## config.mk

```make
export PLATFORM = asap7
export DESIGN_NAME = cache_mem_arbiter
export DESIGN_NICKNAME = d
export VERILOG_FILES = /design/src/rtl/cache_mem_arbiter_pkg.sv /design/src/rtl/cache_mem_arbiter_pick.sv /design/src/rtl/cache_mem_arbiter.sv
export SDC_FILE = /design/constraint.sdc
export NUM_CORES = 1
export LEC_CHECK = 0
export BUFFER_PORTS_ARGS = -buffer_cell BUFx4_ASAP7_75t_R
export CAP_MARGIN = 15
export CORE_AREA = 1 1 46.4 46.6
export CORNER = WC
export DETAILED_ROUTE_END_ITERATION = 12
export DIE_AREA = 0 0 47.4 47.6
export MAX_ROUTING_LAYER = M5
export PLACE_DENSITY = 0.3
export RECOVER_POWER = 50
export SLEW_MARGIN = 20
export SYNTH_ARGS = -nofsm -noshare
export SYNTH_HDL_FRONTEND = slang
export SYNTH_HIERARCHICAL = 1
export SYNTH_MINIMUM_KEEP_SIZE = 0
export SYNTH_SLANG_ARGS = --single-unit
```

## constraint.sdc

```tcl
# times in ps, capacitances in fF
create_clock -name clk -period 1580 [get_ports clk]
set_input_delay 0 -clock clk [delete_from_list [all_inputs] [get_ports clk]]
set_output_delay 0 -clock clk [all_outputs]
set_load 1 [all_outputs]
```

## src/rtl/cache_mem_arbiter_pkg.sv

```systemverilog
`default_nettype none
// ============================================================================
// Module      : rv32i_types (package)
// Description : Shared types for the L1 cache / physical-memory arbiter.
//               arb_state_t - arbiter FSM states
//               arb_owner_t - which L1 cache owns the memory port
// Revision    : 1.0 - initial release
// ============================================================================
package rv32i_types;

  typedef enum logic [1:0] {
    IDLE    = 2'd0,
    SERVE_I = 2'd1,
    SERVE_D = 2'd2,
    RELEASE = 2'd3
  } arb_state_t;

  typedef enum logic {
    ARB_I = 1'b0,
    ARB_D = 1'b1
  } arb_owner_t;

endpackage
`default_nettype wire

```

## src/rtl/cache_mem_arbiter_pick.sv

```systemverilog
`default_nettype none
// ============================================================================
// Module      : cache_arb_pick
// Description : Combinational winner select between the I-cache and D-cache
//               memory requests.
// Ports       : i_req_i    - I-cache requesting
//               d_req_i    - D-cache requesting
//               rr_ptr_i   - 1: prefer I on contention, 0: prefer D
//                            (tied 0 for fixed D-over-I priority)
//               grant_o    - some request is present
//               winner_o   - owner to grant when grant_o is high
// Revision    : 1.0 - initial release
// ============================================================================
module cache_arb_pick
  import rv32i_types::*;
(
  input  logic       i_req_i,
  input  logic       d_req_i,
  input  logic       rr_ptr_i,
  output logic       grant_o,
  output arb_owner_t winner_o
);

  assign grant_o = i_req_i | d_req_i;

  // D wins if it is the only requester, or on contention when the pointer
  // does not favour I.
  assign winner_o = (d_req_i && (!i_req_i || !rr_ptr_i)) ? ARB_D : ARB_I;

endmodule
`default_nettype wire

```

## src/rtl/cache_mem_arbiter.sv

```systemverilog
`default_nettype none
// ============================================================================
// Module      : cache_mem_arbiter
// Description : Shares the single physical-memory burst port between the
//               I-cache (line fills) and D-cache (fills and writebacks).
//               One request is latched, driven to memory, the response is
//               returned to its owner, then a one-cycle release bubble lets
//               the owner drop its request before the next grant.
// Config      : CACHE_ARB_RR_EN - when defined, contention is resolved
//               round-robin (1-bit pointer); otherwise fixed D-over-I.
// Ports       : clk, rst (async, active-high)
//               i_pmem_read/addr -> i_pmem_rdata/resp   I-cache side
//               d_pmem_read/write/addr/wdata -> d_pmem_rdata/resp  D-cache
//               mem_read/write/addr/wdata <- mem_rdata/resp        memory
// Revision    : 1.0 - initial release
// ============================================================================
module cache_mem_arbiter
  import rv32i_types::*;
#(
  parameter int unsigned ADDR_WIDTH = 32,
  parameter int unsigned LINE_WIDTH = 256
) (
  input  logic                  clk,
  input  logic                  rst,
  input  logic                  i_pmem_read,
  input  logic [ADDR_WIDTH-1:0] i_pmem_addr,
  output logic [LINE_WIDTH-1:0] i_pmem_rdata,
  output logic                  i_pmem_resp,
  input  logic                  d_pmem_read,
  input  logic                  d_pmem_write,
  input  logic [ADDR_WIDTH-1:0] d_pmem_addr,
  input  logic [LINE_WIDTH-1:0] d_pmem_wdata,
  output logic [LINE_WIDTH-1:0] d_pmem_rdata,
  output logic                  d_pmem_resp,
  output logic                  mem_read,
  output logic                  mem_write,
  output logic [ADDR_WIDTH-1:0] mem_addr,
  output logic [LINE_WIDTH-1:0] mem_wdata,
  input  logic [LINE_WIDTH-1:0] mem_rdata,
  input  logic                  mem_resp
);

  arb_state_t            state_q, state_d;
  logic [ADDR_WIDTH-1:0] addr_q,  addr_d;
  logic [LINE_WIDTH-1:0] wdata_q, wdata_d;
  logic                  rd_q,    rd_d;
  logic                  wr_q,    wr_d;

  logic                  w_d_req;
  logic                  w_grant;
  arb_owner_t            w_winner;
  logic                  w_rr_ptr;

  assign w_d_req = d_pmem_read | d_pmem_write;

`ifdef CACHE_ARB_RR_EN
  // Points at the side NOT granted last: 1 = prefer I, 0 = prefer D.
  logic rr_q, rr_d;
  assign w_rr_ptr = rr_q;
`else
  assign w_rr_ptr = 1'b0;
`endif

  cache_arb_pick u_pick (
    .i_req_i  (i_pmem_read),
    .d_req_i  (w_d_req),
    .rr_ptr_i (w_rr_ptr),
    .grant_o  (w_grant),
    .winner_o (w_winner)
  );

  always_comb begin
    state_d = state_q;
    addr_d  = addr_q;
    wdata_d = wdata_q;
    rd_d    = rd_q;
    wr_d    = wr_q;
`ifdef CACHE_ARB_RR_EN
    rr_d    = rr_q;
`endif
    case (state_q)
      IDLE: begin
        if (w_grant) begin
          if (w_winner == ARB_D) begin
            state_d = SERVE_D;
            addr_d  = d_pmem_addr;
            wdata_d = d_pmem_wdata;
            // Read and write together is treated as a writeback.
            wr_d    = d_pmem_write;
            rd_d    = ~d_pmem_write;
          end else begin
            state_d = SERVE_I;
            addr_d  = i_pmem_addr;
            wr_d    = 1'b0;
            rd_d    = 1'b1;
          end
`ifdef CACHE_ARB_RR_EN
          rr_d = (w_winner == ARB_D);
`endif
        end
      end
      SERVE_I, SERVE_D: begin
        if (mem_resp) begin
          state_d = RELEASE;
          rd_d    = 1'b0;
          wr_d    = 1'b0;
        end
      end
      RELEASE: state_d = IDLE;
      default: state_d = IDLE;
    endcase
  end

  always_ff @(posedge clk or posedge rst) begin
    if (rst) begin
      state_q <= IDLE;
      addr_q  <= '0;
      wdata_q <= '0;
      rd_q    <= 1'b0;
      wr_q    <= 1'b0;
`ifdef CACHE_ARB_RR_EN
      rr_q    <= 1'b0;
`endif
    end else begin
      state_q <= state_d;
      addr_q  <= addr_d;
      wdata_q <= wdata_d;
      rd_q    <= rd_d;
      wr_q    <= wr_d;
`ifdef CACHE_ARB_RR_EN
      rr_q    <= rr_d;
`endif
    end
  end

  // Memory side is driven purely from the latched transaction.
  assign mem_read  = rd_q;
  assign mem_write = wr_q;
  assign mem_addr  = addr_q;
  assign mem_wdata = wdata_q;

  // Read data is broadcast; only the completion pulse is steered.
  assign i_pmem_rdata = mem_rdata;
  assign d_pmem_rdata = mem_rdata;
  assign i_pmem_resp  = (state_q == SERVE_I) & mem_resp;
  assign d_pmem_resp  = (state_q == SERVE_D) & mem_resp;

`ifndef SYNTHESIS
  a_d_rw_exclusive : assert property (@(posedge clk) disable iff (rst)
      !(d_pmem_read && d_pmem_write))
    else $warning("d_pmem_read and d_pmem_write both high; treated as write");
`endif

endmodule
`default_nettype wire

```

== After elaboration in Yosys (flattened, before gate mapping) ==
Index checks and enable logic that the tools add are counted.

* Eq/ne operators: 5
* Muxes and demuxes: 13
* Bitwise logic cells: 5
* Reduce and logical (&&, ||, !) cells: 7

{| class="wikitable"
|+ Operators by type and width
! cell !! count
|-
| $mux W32 || 1
|-
| $mux W1 || 6
|-
| $mux W2 || 3
|-
| $pmux W2 S3 || 1
|-
| $reduce_and A3 Y1 || 2
|-
| $eq A2 B2 Y1 const B || 2
|-
| $pmux W1 S2 || 2
|-
| $reduce_and A2 Y1 || 2
|-
| $and A1 B1 Y1 || 2
|-
| $eq A2 B1 Y1 const B || 1
|-
| $logic_not A2 Y1 || 1
|-
| $ne A2 B1 Y1 const B || 1
|-
| $ne A2 B2 Y1 const B || 1
|-
| $or A1 B1 Y1 || 2
|-
| $reduce_bool A2 Y1 || 1
|-
| $reduce_or A2 Y1 || 1
|-
| $not A1 Y1 || 1
|}

* Register bits after elaboration: 292
* Input port bits: 582
* Output and inout port bits: 804
* Word-level logic and storage cells: 35

== Depth between registers and ports, before layout ==
Gate-level depths: netlist (run 1).

* Depth in word-level cells: 5
* Depth in mapped cells: 9
* Depth with buffers taken out: 7

== By module ==
Netlist (run 1), hierarchy kept.

{| class="wikitable"
|+ Modules (own cells, without submodules)
! module !! instances !! cells an instance !! area an instance (um^2) !! sequential area each (um^2)
|-
| cache_mem_arbiter || 1 || 1832 || 232.770 || 110.691
|-
| cache_arb_pick || 1 || 3 || 0.262 || 0.000
|}

== Worst setup path before layout (run 1) ==
No wires, ideal clock.

* Path type: flip-flop to flip-flop
* Start point: register state_q[1]
* End point: register wdata_q[0] (netlist: mem_wdata[0])
* Setup time: 34.1 ps
* Arrival: 334.6 ps
* Required time: 1545.9 ps
* Setup slack: 1211.3 ps
* Cell stages (with the launch flop): 7
* Buffers on the path: 2
* Period minus slack after synthesis: 368.7 ps
* Cell sequence: DFFASRHQNx1 > AND2x4 > NAND2x2 > BUFx6f > BUFx4f > OR2x2 > OA21x2

* Cells in the longest elaborated chain, start to end: 2

{| class="wikitable"
|+ RTL lines
! what !! line !! RTL
|-
| start: declaration || cache_mem_arbiter.sv:43 || <nowiki>arb_state_t state_q, state_d;</nowiki>
|-
| start signal: assignment || cache_mem_arbiter.sv:125 || <nowiki>state_q <= state_d;</nowiki>
|-
| $logic_not A2 Y1 || cache_mem_arbiter.sv:81 || <nowiki>case (state_q)</nowiki>
|-
| $reduce_and A3 Y1 (no source line) || n/a ||
|-
| end signal: assignment || cache_mem_arbiter.sv:127 || <nowiki>wdata_q <= wdata_d;</nowiki>
|-
| end: declaration || cache_mem_arbiter.sv:45 || <nowiki>logic [LINE_WIDTH-1:0] wdata_q, wdata_d;</nowiki>
|}

Every way passes these cells.
A chain may end at the register's enable or synchronous reset.

== Final worst setup path (run 1) ==
* Start point: register state_q[1]
* End point: register wdata_q[57] (netlist: mem_wdata[57])

Same word-level chain as after synthesis.

==> impl_metrics.ini, run 1 <==
[status]
status = finished with violations
violations = slew limit

[sta]
final.setup.tns_ps = 0
period_needed_ps = 690
rsz0062_at_grt = false
setup_viol = 0
hold_ws_ps = 0.0233
max_freq_mhz = 1450
fin_crit_sh_pct = 43.7
skew_ps = 9.39
max_slew_margin_pct = -22.2
hold_viol = 0
slew_viol_final = 134
worst_pin_slew_ps = 391
fin_ws_ps = 890

[detailed_routing]
routed_via_density = 5.60
wl_um = 10500
route.m4.wl_um = 1960
wl_per_cell_um = 2.94
vias = 20100
drt-initial-drc-count = 211
m2_length_um = 4300
dr.pass1.iters = 4
wl_m3_um = 3690
postRouteAntennaNets = 0
drc_errors = 0

[floorplan]
core_sq_um = 2060
start_util_pct = 11.3
pin_count = 1386
die_x_um = 47.4
dieArea_sq_um = 2260
fp.dieH_um = 47.6
rows = 168

[global_route]
grt_max_degree = 71
grt_pass1_vias = 17100
grt_usage_pct = 6.95
grt_first_pass_wirelength_um = 13900
grt_overflow = 0

[layout]
drive_gt1_share_pct = 68.8
area_growth_pct = 53.6
insertedDiodeCount = 0
fin_util_pct = 17.4
final_cell_mix = BUFx2, BUFx4, INVx1
finalNetCount = 3735
postLayoutCellArea_sq_um = 358
final_common_cell = BUFx2

[worst_hold_path]
hp-start = mem_rdata[225]
whs_endpoint = i_pmem_rdata[225]
holdPathStages = 0
hp-class = input pin to primary output

[synth]
synthCells = 1835
syn_area_sq_um = 233
synthArstFlopShare_pct = 100
synth_seq_cells = 292
ys_warn_count = 33
synth.avg_cell_area_sq_um = 0.127
ys_top_cells_by_area = DFFASRHQNx1, BUFx2, OA21x2
synth_ff_type = DFFASRHQNx1
yosysTopAreaCell = DFFASRHQNx1
netlist-cell-type-count = 22
netlist.area_leader.share_pct = 47.5
yosysSeqAreaShare_pct = 47.5

[setup_path]
rr_worst_depth = 7
rr_endpoint = mem_wdata[57]$_DFFE_PP0P_
slowest_delay_ps = 122
rrSetupSlack_ps = 890
startpoint_type = register
rr_startpoint = state_q[1]$_DFFE_PP0P_
worstSetupEndpointType = register
crit_family = buffers and inverters
cp_cell_sequence = AND2x2, NAND2x2, BUFx5, BUFx3, OR2x2, BUFx2, OA21x2
crit_cells = 7
cpMaxStageDelayCell = DFFASRHQNx1
cp_max_fo = 57
crit_arrival_ps = 772
path_class = register to register
crit_buf_inv = 3
cp.required_ps = 1662

[pwr]
p_leak_nw = 4070
intPower_mw = 0.763
p_sw_share_pct = 29.5
power.density_nw_per_um2 = 3040
ir_worst_vdd_mv = 0.789
p_clk_share_pct = 18.8
comb_power_share_pct = 49.9
pwr-share-seq_pct = 31.3
p_sw_mw = 0.320

[clocking]
cts_setup_buffers = 0
cts_tree = done
cts_root_buffer = BUFx16f
clk_pin_slew_ps = 20
clock-sinks = 292
cts_buffer_depth = 3
clkLatencyLatePin_ps = 114
cts_hold_buf = 531
cts_buffers = 23
htree_levels = 1

[place]
pre_cts_ws_ps = 921
gp_congestion = 0.616
port-buffer-count = 617
place_area_sq_um = 276
dpl.hpwl_um = 8220

[run]
maxCapViolCount = 0
## routing by layer
layer  GRT usage [%]  share of wire [%]
M7                 -                  0
M6                 -                  0
M5              1.37                5.6
M4              5.72                 19
M3              7.98                 35
M2              11.8                 41
## worst max path at each step
stage / start / end / slack (ps)
floorplan: rst / mem_addr[0]$_DFFE_PP0P_ / 157
global placement: state_q[1]$_DFFE_PP0P_ / mem_wdata[167]$_DFFE_PP0P_ / 922
detailed placement: state_q[1]$_DFFE_PP0P_ / mem_wdata[210]$_DFFE_PP0P_ / 921
CTS: state_q[1]$_DFFE_PP0P_ / mem_wdata[54]$_DFFE_PP0P_ / 898
global route: state_q[1]$_DFFE_PP0P_ / mem_wdata[57]$_DFFE_PP0P_ / 829
finish: state_q[1]$_DFFE_PP0P_ / mem_wdata[57]$_DFFE_PP0P_ / 890
## power groups by stage
stage	Sequential, mW	Combinational, mW	Clock [mW]
6_report	0.340	0.543	0.205
3_3_place_gp	0.344	0.485	0
4_1_cts	0.340	0.527	0.213
3_5_place_dp	0.343	0.484	0
2_1_floorplan	0.345	0.284	0
5_1_grt	0.344	0.581	0.218
## cell usage after synthesis (all sizes together), types with 2 or more instances
cell type,count
BUF,583
DFFASRHQN,292
AND3,2
AOI21,33
AND2,4
OA21,257
NAND2,36
OA211,32
OR2,258
AO32,2
AO21,4
INV,329
## worst register-to-register path: stages (launching register included)
cell         delay (ps)
DFFASRHQNx1         122
AND2x2               64
NAND2x2              77
BUFx5               116
BUFx3               149
OR2x2                72
BUFx2                27
OA21x2               31
## registers in the layout, summed over array words and instances (netlist names)
signal     count
mem_write      1
mem_wdata    256
mem_addr      32
state_q        2
mem_read       1
## layout make-up
class                   count  area, sq um
well taps                 421         12.3
inverters                 329         14.4
repair buffers           1585          134
clock buffers              36         11.9
multi-input cells         629         60.8
clock inverters             5        0.496
tie cells                 293         12.8
flip-flops and latches    292          111
fillers                  8911         1700
## cell families (layout without fill, tap and decap cells)
family | count (synthesis) | in the layout | synth area share (%)
simple gates | 301 | 301 | 11.4
flops | 292 | 292 | 47.5
buf+inv | 912 | 1955 | 26.3
other cells | 2 | 293 | 0.0375
compound gates | 328 | 328 | 14.8
## per-stage QoR
stage,std cells,power [mW]
after floorplan,2126,0.630
after global placement,2600,0.829
final,3590,1.09
after CTS,3172,1.08
after global routing,3590,1.14
after detailed placement,2600,0.828
No activity file was read; power rests on OpenSTA's default activity.
==> run 2, diff against run 1 <==
clock period = 595 ps   (was 1580 ps; I/O delays follow)
==> run 2 against run 1 <==
Compared with the run above: the run still ends with slew limit unresolved; worst hold slack barely moved; sequential share of layout area rose by 0.28 points; power rose to 2.6 times the previous value; maximum frequency rose by 38%; die area did not move; critical endpoint is now mem_wdata[253]$_DFFE_PP0P_; highest routed layer unchanged; critical path type unchanged.
==> impl_metrics.ini, run 2 (same netlist as run 1, synthesis figures left out) <==
[status]
status = finished with violations
violations = slew limit

[sta]
worst_pin_slew_ps = 469
max_freq_mhz = 2010
fin_crit_sh_pct = 83.8
fin_ws_ps = 96.4
max_slew_margin_pct = -46.6
skew_ps = 10.8
rsz0062_at_grt = false
period_needed_ps = 499
setup_viol = 0
slew_viol_final = 159
hold_viol = 0
final.setup.tns_ps = 0

[detailed_routing]
drc_errors = 0
wl_um = 10900
vias = 19900
wl_per_cell_um = 3.08
drt-initial-drc-count = 191
routed_via_density = 5.61
dr.pass1.iters = 4
postRouteAntennaNets = 0

[global_route]
grt_first_pass_wirelength_um = 14200
m2_usage_pct = 12.4
grt_overflow = 0
grt_pass1_vias = 16800
top_usage_layer = M2
m4_usage_pct = 5.45
gr-usage-m3_pct = 8.30
grt_max_degree = 67
grt_usage_pct = 7.19

[layout]
area_growth_pct = 52.2
drive_gt1_share_pct = 68.4
largest_reg_flops = 256
final_cell_mix = BUFx2, BUFx4, INVx1
fill_cells = 8984
finalNetCount = 3700
insertedDiodeCount = 0
multi_input_area_sq_um = 60.9
regArea_sq_um = 111
final_common_cell = BUFx2

[floorplan]
fp.dieH_um = 47.6
start_util_pct = 11.3
rows = 168
dieArea_sq_um = 2260
die_x_um = 47.4
core_sq_um = 2060
pin_count = 1386

[pwr]
ir_worst_vdd_mv = 2.07
power.density_nw_per_um2 = 8050
p_leak_nw = 4020

[place]
dpl.hpwl_um = 8620
gp_congestion = 0.623
pre_cts_ws_ps = 114
port-buffer-count = 617

[setup_path]
cp-endpoint = mem_wdata[253]$_DFFE_PP0P_
path_common_cell = BUFx2
path_class = register to register
cp.required_ps = 681
rr_endpoint = mem_wdata[253]$_DFFE_PP0P_
rr_worst_depth = 7
startpoint_type = register
cp_max_fo = 25
rrSetupSlack_ps = 96
slowest_delay_ps = 125
crit_arrival_ps = 585
cpMaxStageDelayCell = DFFASRHQNx1
cp_cell_sequence = AND2x4, NAND2x2, BUFx5, BUFx2, OR2x2, BUFx2, OA21x2
cp-startpoint = state_q[1]$_DFFE_PP0P_
rr_startpoint = state_q[1]$_DFFE_PP0P_
worstSetupEndpointType = register

[clocking]
cts_buffer_depth = 3
cts_buffers = 23
cts_setup_buffers = 0
clock-sinks = 292
cts_root_buffer = BUFx16f
htree_levels = 1
cts_tree = done
clkLatencyLatePin_ps = 115
clk_pin_slew_ps = 20

[worst_hold_path]
hp-class = input pin to primary output

[run]
maxCapViolCount = 0
run 2: per-layer routing:
| metal | vias up | routed length [um] |
|---|---|---|
| M2 | 10400 | 4480 |
| M5 | 0 | 598 |
| M1 | 7245 | - |
| M7 | - | 0 |
| M3 | 1189 | 3930 |
| M6 | 0 | 0 |
| M4 | 1068 | 1930 |
run 2: repair_timing:
item,4_1_cts,5_1_grt
hold buffers,533,365
setup endpoints to repair,0,0
hold endpoints to repair,437,145
run 2: critical path: cells and delay by family (launching register included):
family | cells | cell delay [ps]
buffers and inverters | 3 | 163
AO/OA/AOI/OAI | 1 | 30
AND/OR/NAND/NOR | 3 | 137
flip-flops | 1 | 125
run 2: final cells by class:
class / count / share of cell area (%)
Tie cell: 293 / 3.61
Tap cell: 421 / 3.46
Inverter: 329 / 4.06
Multi-Input combinational cell: 629 / 17.2
Clock inverter: 7 / 0.218
Timing Repair Buffer: 1550 / 37.1
Sequential cell: 292 / 31.2
Clock buffer: 34 / 3.16
run 2: worst min path at each step:
| stage | cells past startpoint | to | start |
|---|---|---|---|
| final | 0 | d_pmem_rdata[109] | mem_rdata[109] |
| after detailed placement | 0 | d_pmem_rdata[195] | mem_rdata[195] |
| after global routing | 5 | mem_wdata[53]$_DFFE_PP0P_ | d_pmem_wdata[53] |
| after floorplan | 1 | d_pmem_rdata[0] | mem_rdata[0] |
| after CTS | 3 | mem_wdata[217]$_DFFE_PP0P_ | d_pmem_wdata[217] |
| after global placement | 0 | d_pmem_rdata[195] | mem_rdata[195] |
run 2: metrics by stage:
step	area (sq um)	std cells	power, mW	hold WS [ps]	utilization (%)
6_report	355	3555	2.85	0.0236	17.2
5_1_grt	355	3555	3.00	-0.899	17.2
4_1_cts	328	3190	2.85	-63.5	16.0
3_5_place_dp	277	2616	2.20	0.0345	13.5
3_3_place_gp	277	2616	2.21	0.0345	13.5
2_1_floorplan	246	2126	1.66	20.9	-
run 2: where the power goes:
| part | leakage (nW) | switching, mW | total, mW | internal (mW) |
|---|---|---|---|---|
| sequential | 775 | 0.0756 | 0.903 | 0.827 |
| combinational | 2980 | 0.586 | 1.42 | 0.831 |
| clock | 260 | 0.196 | 0.531 | 0.334 |
==> run 3, diff against run 2 <==
clock period = 410 ps   (was 595 ps; I/O delays follow)
==> run 3 against run 2 <==
Compared with the run above: the flow still finishes with violations (slew limit); count of clock-buffer cells in the layout decreased by 2; largest power group unchanged; die area unchanged; worst hold slack about the same; sequential power increased by 45%; non-clock buffer count decreased by 25; critical endpoint is now mem_addr[12]$_DFFE_PP0P_; via count increased by 0.27%.
==> impl_metrics.ini, run 3 (same netlist as run 1, synthesis figures left out) <==
[setup_path]
slowest_delay_ps = 97
cpMaxStageDelayCell = DFFASRHQNx1
rrSetupSlack_ps = 10
cp-startpoint = state_q[0]$_DFFE_PP0P_
crit_cells = 7
path_class = register to register
crit_buf_inv = 4
cp.required_ps = 496
path_common_cell = BUFx3
crit_family = buffers and inverters
rr_startpoint = state_q[0]$_DFFE_PP0P_
crit_arrival_ps = 486
rr_endpoint = mem_addr[12]$_DFFE_PP0P_
rr_worst_depth = 7
startpoint_type = register
cp_max_fo = 16
cp_cell_sequence = BUFx3, BUFx3, AND3x4, BUFx12f, OA211x2, AOI21x1, BUFx2
cp-endpoint = mem_addr[12]$_DFFE_PP0P_
worstSetupEndpointType = register

[pwr]
fin_total_pwr_mw = 4.11
ir_worst_vdd_mv = 3.62
p_clk_share_pct = 18.9
comb_power_share_pct = 49.3
p_sw_mw = 1.24
p_leak_nw = 4020
intPower_mw = 2.86
p_sw_share_pct = 30.3
pwr-share-seq_pct = 31.8
power.density_nw_per_um2 = 11600

[global_route]
m4_usage_pct = 5.21
grt_pass1_vias = 17200
top_usage_layer = M2
m2_usage_pct = 12.8
gr-usage-m3_pct = 8.27
grt_overflow = 0
grt_max_degree = 67
grt_usage_pct = 7.15
grt_first_pass_wirelength_um = 14200

[layout]
drive_gt1_share_pct = 68.2
fill_cells = 8780
largest_reg_flops = 256
insertedDiodeCount = 0
fin_cells = 3529
final_common_cell = BUFx2
regArea_sq_um = 111
area_growth_pct = 52.6
fin_util_pct = 17.3
final_cell_mix = BUFx2, BUFx4, INVx1
multi_input_area_sq_um = 61.0
finalNetCount = 3675

[status]
violations = slew limit
status = finished with violations

[clocking]
cts_buffer_depth = 3
cts_buffers = 23
cts_tree = done
clkLatencyLatePin_ps = 118
clock-sinks = 292
htree_levels = 1
cts_root_buffer = BUFx16f
clk_pin_slew_ps = 20

[sta]
period_needed_ps = 400
worst_pin_slew_ps = 387
hold_viol = 0
slew_viol_final = 56
max_slew_margin_pct = -20.8
fin_crit_sh_pct = 97.6
fin_ws_ps = 9.97
final.setup.tns_ps = 0
max_freq_mhz = 2500
skew_ps = 13.2
rsz0062_at_grt = true
setup_viol = 0

[floorplan]
dieArea_sq_um = 2260
core_sq_um = 2060
die_x_um = 47.4
fp.dieH_um = 47.6
start_util_pct = 11.3
rows = 168
pin_count = 1386

[place]
pre_cts_ws_ps = -3.10
dp.cells = 2639
port-buffer-count = 617
dpl.hpwl_um = 8640
gp_congestion = 0.613

[detailed_routing]
drc_errors = 0
wl_per_cell_um = 3.08
drt-initial-drc-count = 234
wl_um = 10900
postRouteAntennaNets = 0
dr.pass1.iters = 4
vias = 20000
routed_via_density = 5.67

[worst_hold_path]
hp-class = input pin to primary output

[run]
maxCapViolCount = 0
==> run 3: cell types whose count changed in the layout (fill, tap and decap cells not counted), moves of 2 or more <==
| cell | previous run | this run |
|---|---|---|
| BUFx2 | 925 | 866 |
| BUFx6f | 4 | 18 |
| BUFx3 | 5 | 10 |
| BUFx12f | 0 | 4 |
| BUFx4f | 0 | 4 |
| INVx6 | 4 | 0 |
| BUFx5 | 4 | 7 |
| BUFx10 | 3 | 5 |
| INVx3 | 1 | 3 |
| INVx5 | 0 | 2 |
==> run 3: worst min path at each step <==
stage,endpoint,from,depth (start not counted),slack (ps)
after floorplan,d_pmem_rdata[0],mem_rdata[0],1,21
after global placement,d_pmem_rdata[156],mem_rdata[156],0,0.03
after detailed placement,d_pmem_rdata[156],mem_rdata[156],0,0.03
after CTS,mem_wdata[16]$_DFFE_PP0P_,d_pmem_wdata[16],3,-60
after global routing,d_pmem_rdata[149],mem_rdata[149],0,0.01
final,i_pmem_rdata[67],mem_rdata[67],0,0.03
==> run 3: what timing repair did <==
item | in CTS | in global routing
hold buffers | 537 | 312
pin swaps | 0 | 3
endpoints found under the hold margin | 374 | 206
endpoints found under the setup margin | 1 | 71
setup buffers | 1 | 0
gates cloned | 0 | 1
==> run 3: per-stage QoR <==
stage	area, sq um	hold slack, ps
after floorplan	246	20.9
after global placement	280	0.0345
after detailed placement	280	0.0345
after CTS	332	-60.0
after global routing	356	0.0140
final	356	0.0251
==> run 3: layer usage <==
| metal | wire length, um | vias to the layer above | share of wire, % |
|---|---|---|---|
| M1 | - | 7194 | - |
| M2 | 4630 | 10600 | 43 |
| M3 | 3890 | 1126 | 36 |
| M4 | 1830 | 1049 | 17 |
| M5 | 522 | 0 | 4.8 |
| M6 | 0 | 0 | 0 |
| M7 | 0 | - | 0 |
==> run 3: layout make-up <==
type                    count  area share, %
multi-input cells         629           17.2
well taps                 421           3.45
repair buffers           1525           37.1
flip-flops and latches    292           31.1
tie cells                 293           3.60
inverters                 329           4.06
clock buffers              32           3.19
clock inverters             8          0.332
==> run 3: power groups by stage <==
| stage | combinational [mW] | clock (mW) | sequential [mW] |
|---|---|---|---|
| after floorplan | 1.09 | 0 | 1.32 |
| after global placement | 1.93 | 0 | 1.32 |
| after detailed placement | 1.92 | 0 | 1.32 |
| after CTS | 2.03 | 0.802 | 1.31 |
| after global routing | 2.17 | 0.827 | 1.32 |
| final | 2.03 | 0.776 | 1.31 |
==> run 3: worst reg2reg max path: stages, from the launching register on <==
cell,delay [ps]
DFFASRHQNx1,97
BUFx3,39
BUFx3,29
AND3x4,46
BUFx12f,33
OA211x2,70
AOI21x1,22
BUFx2,33
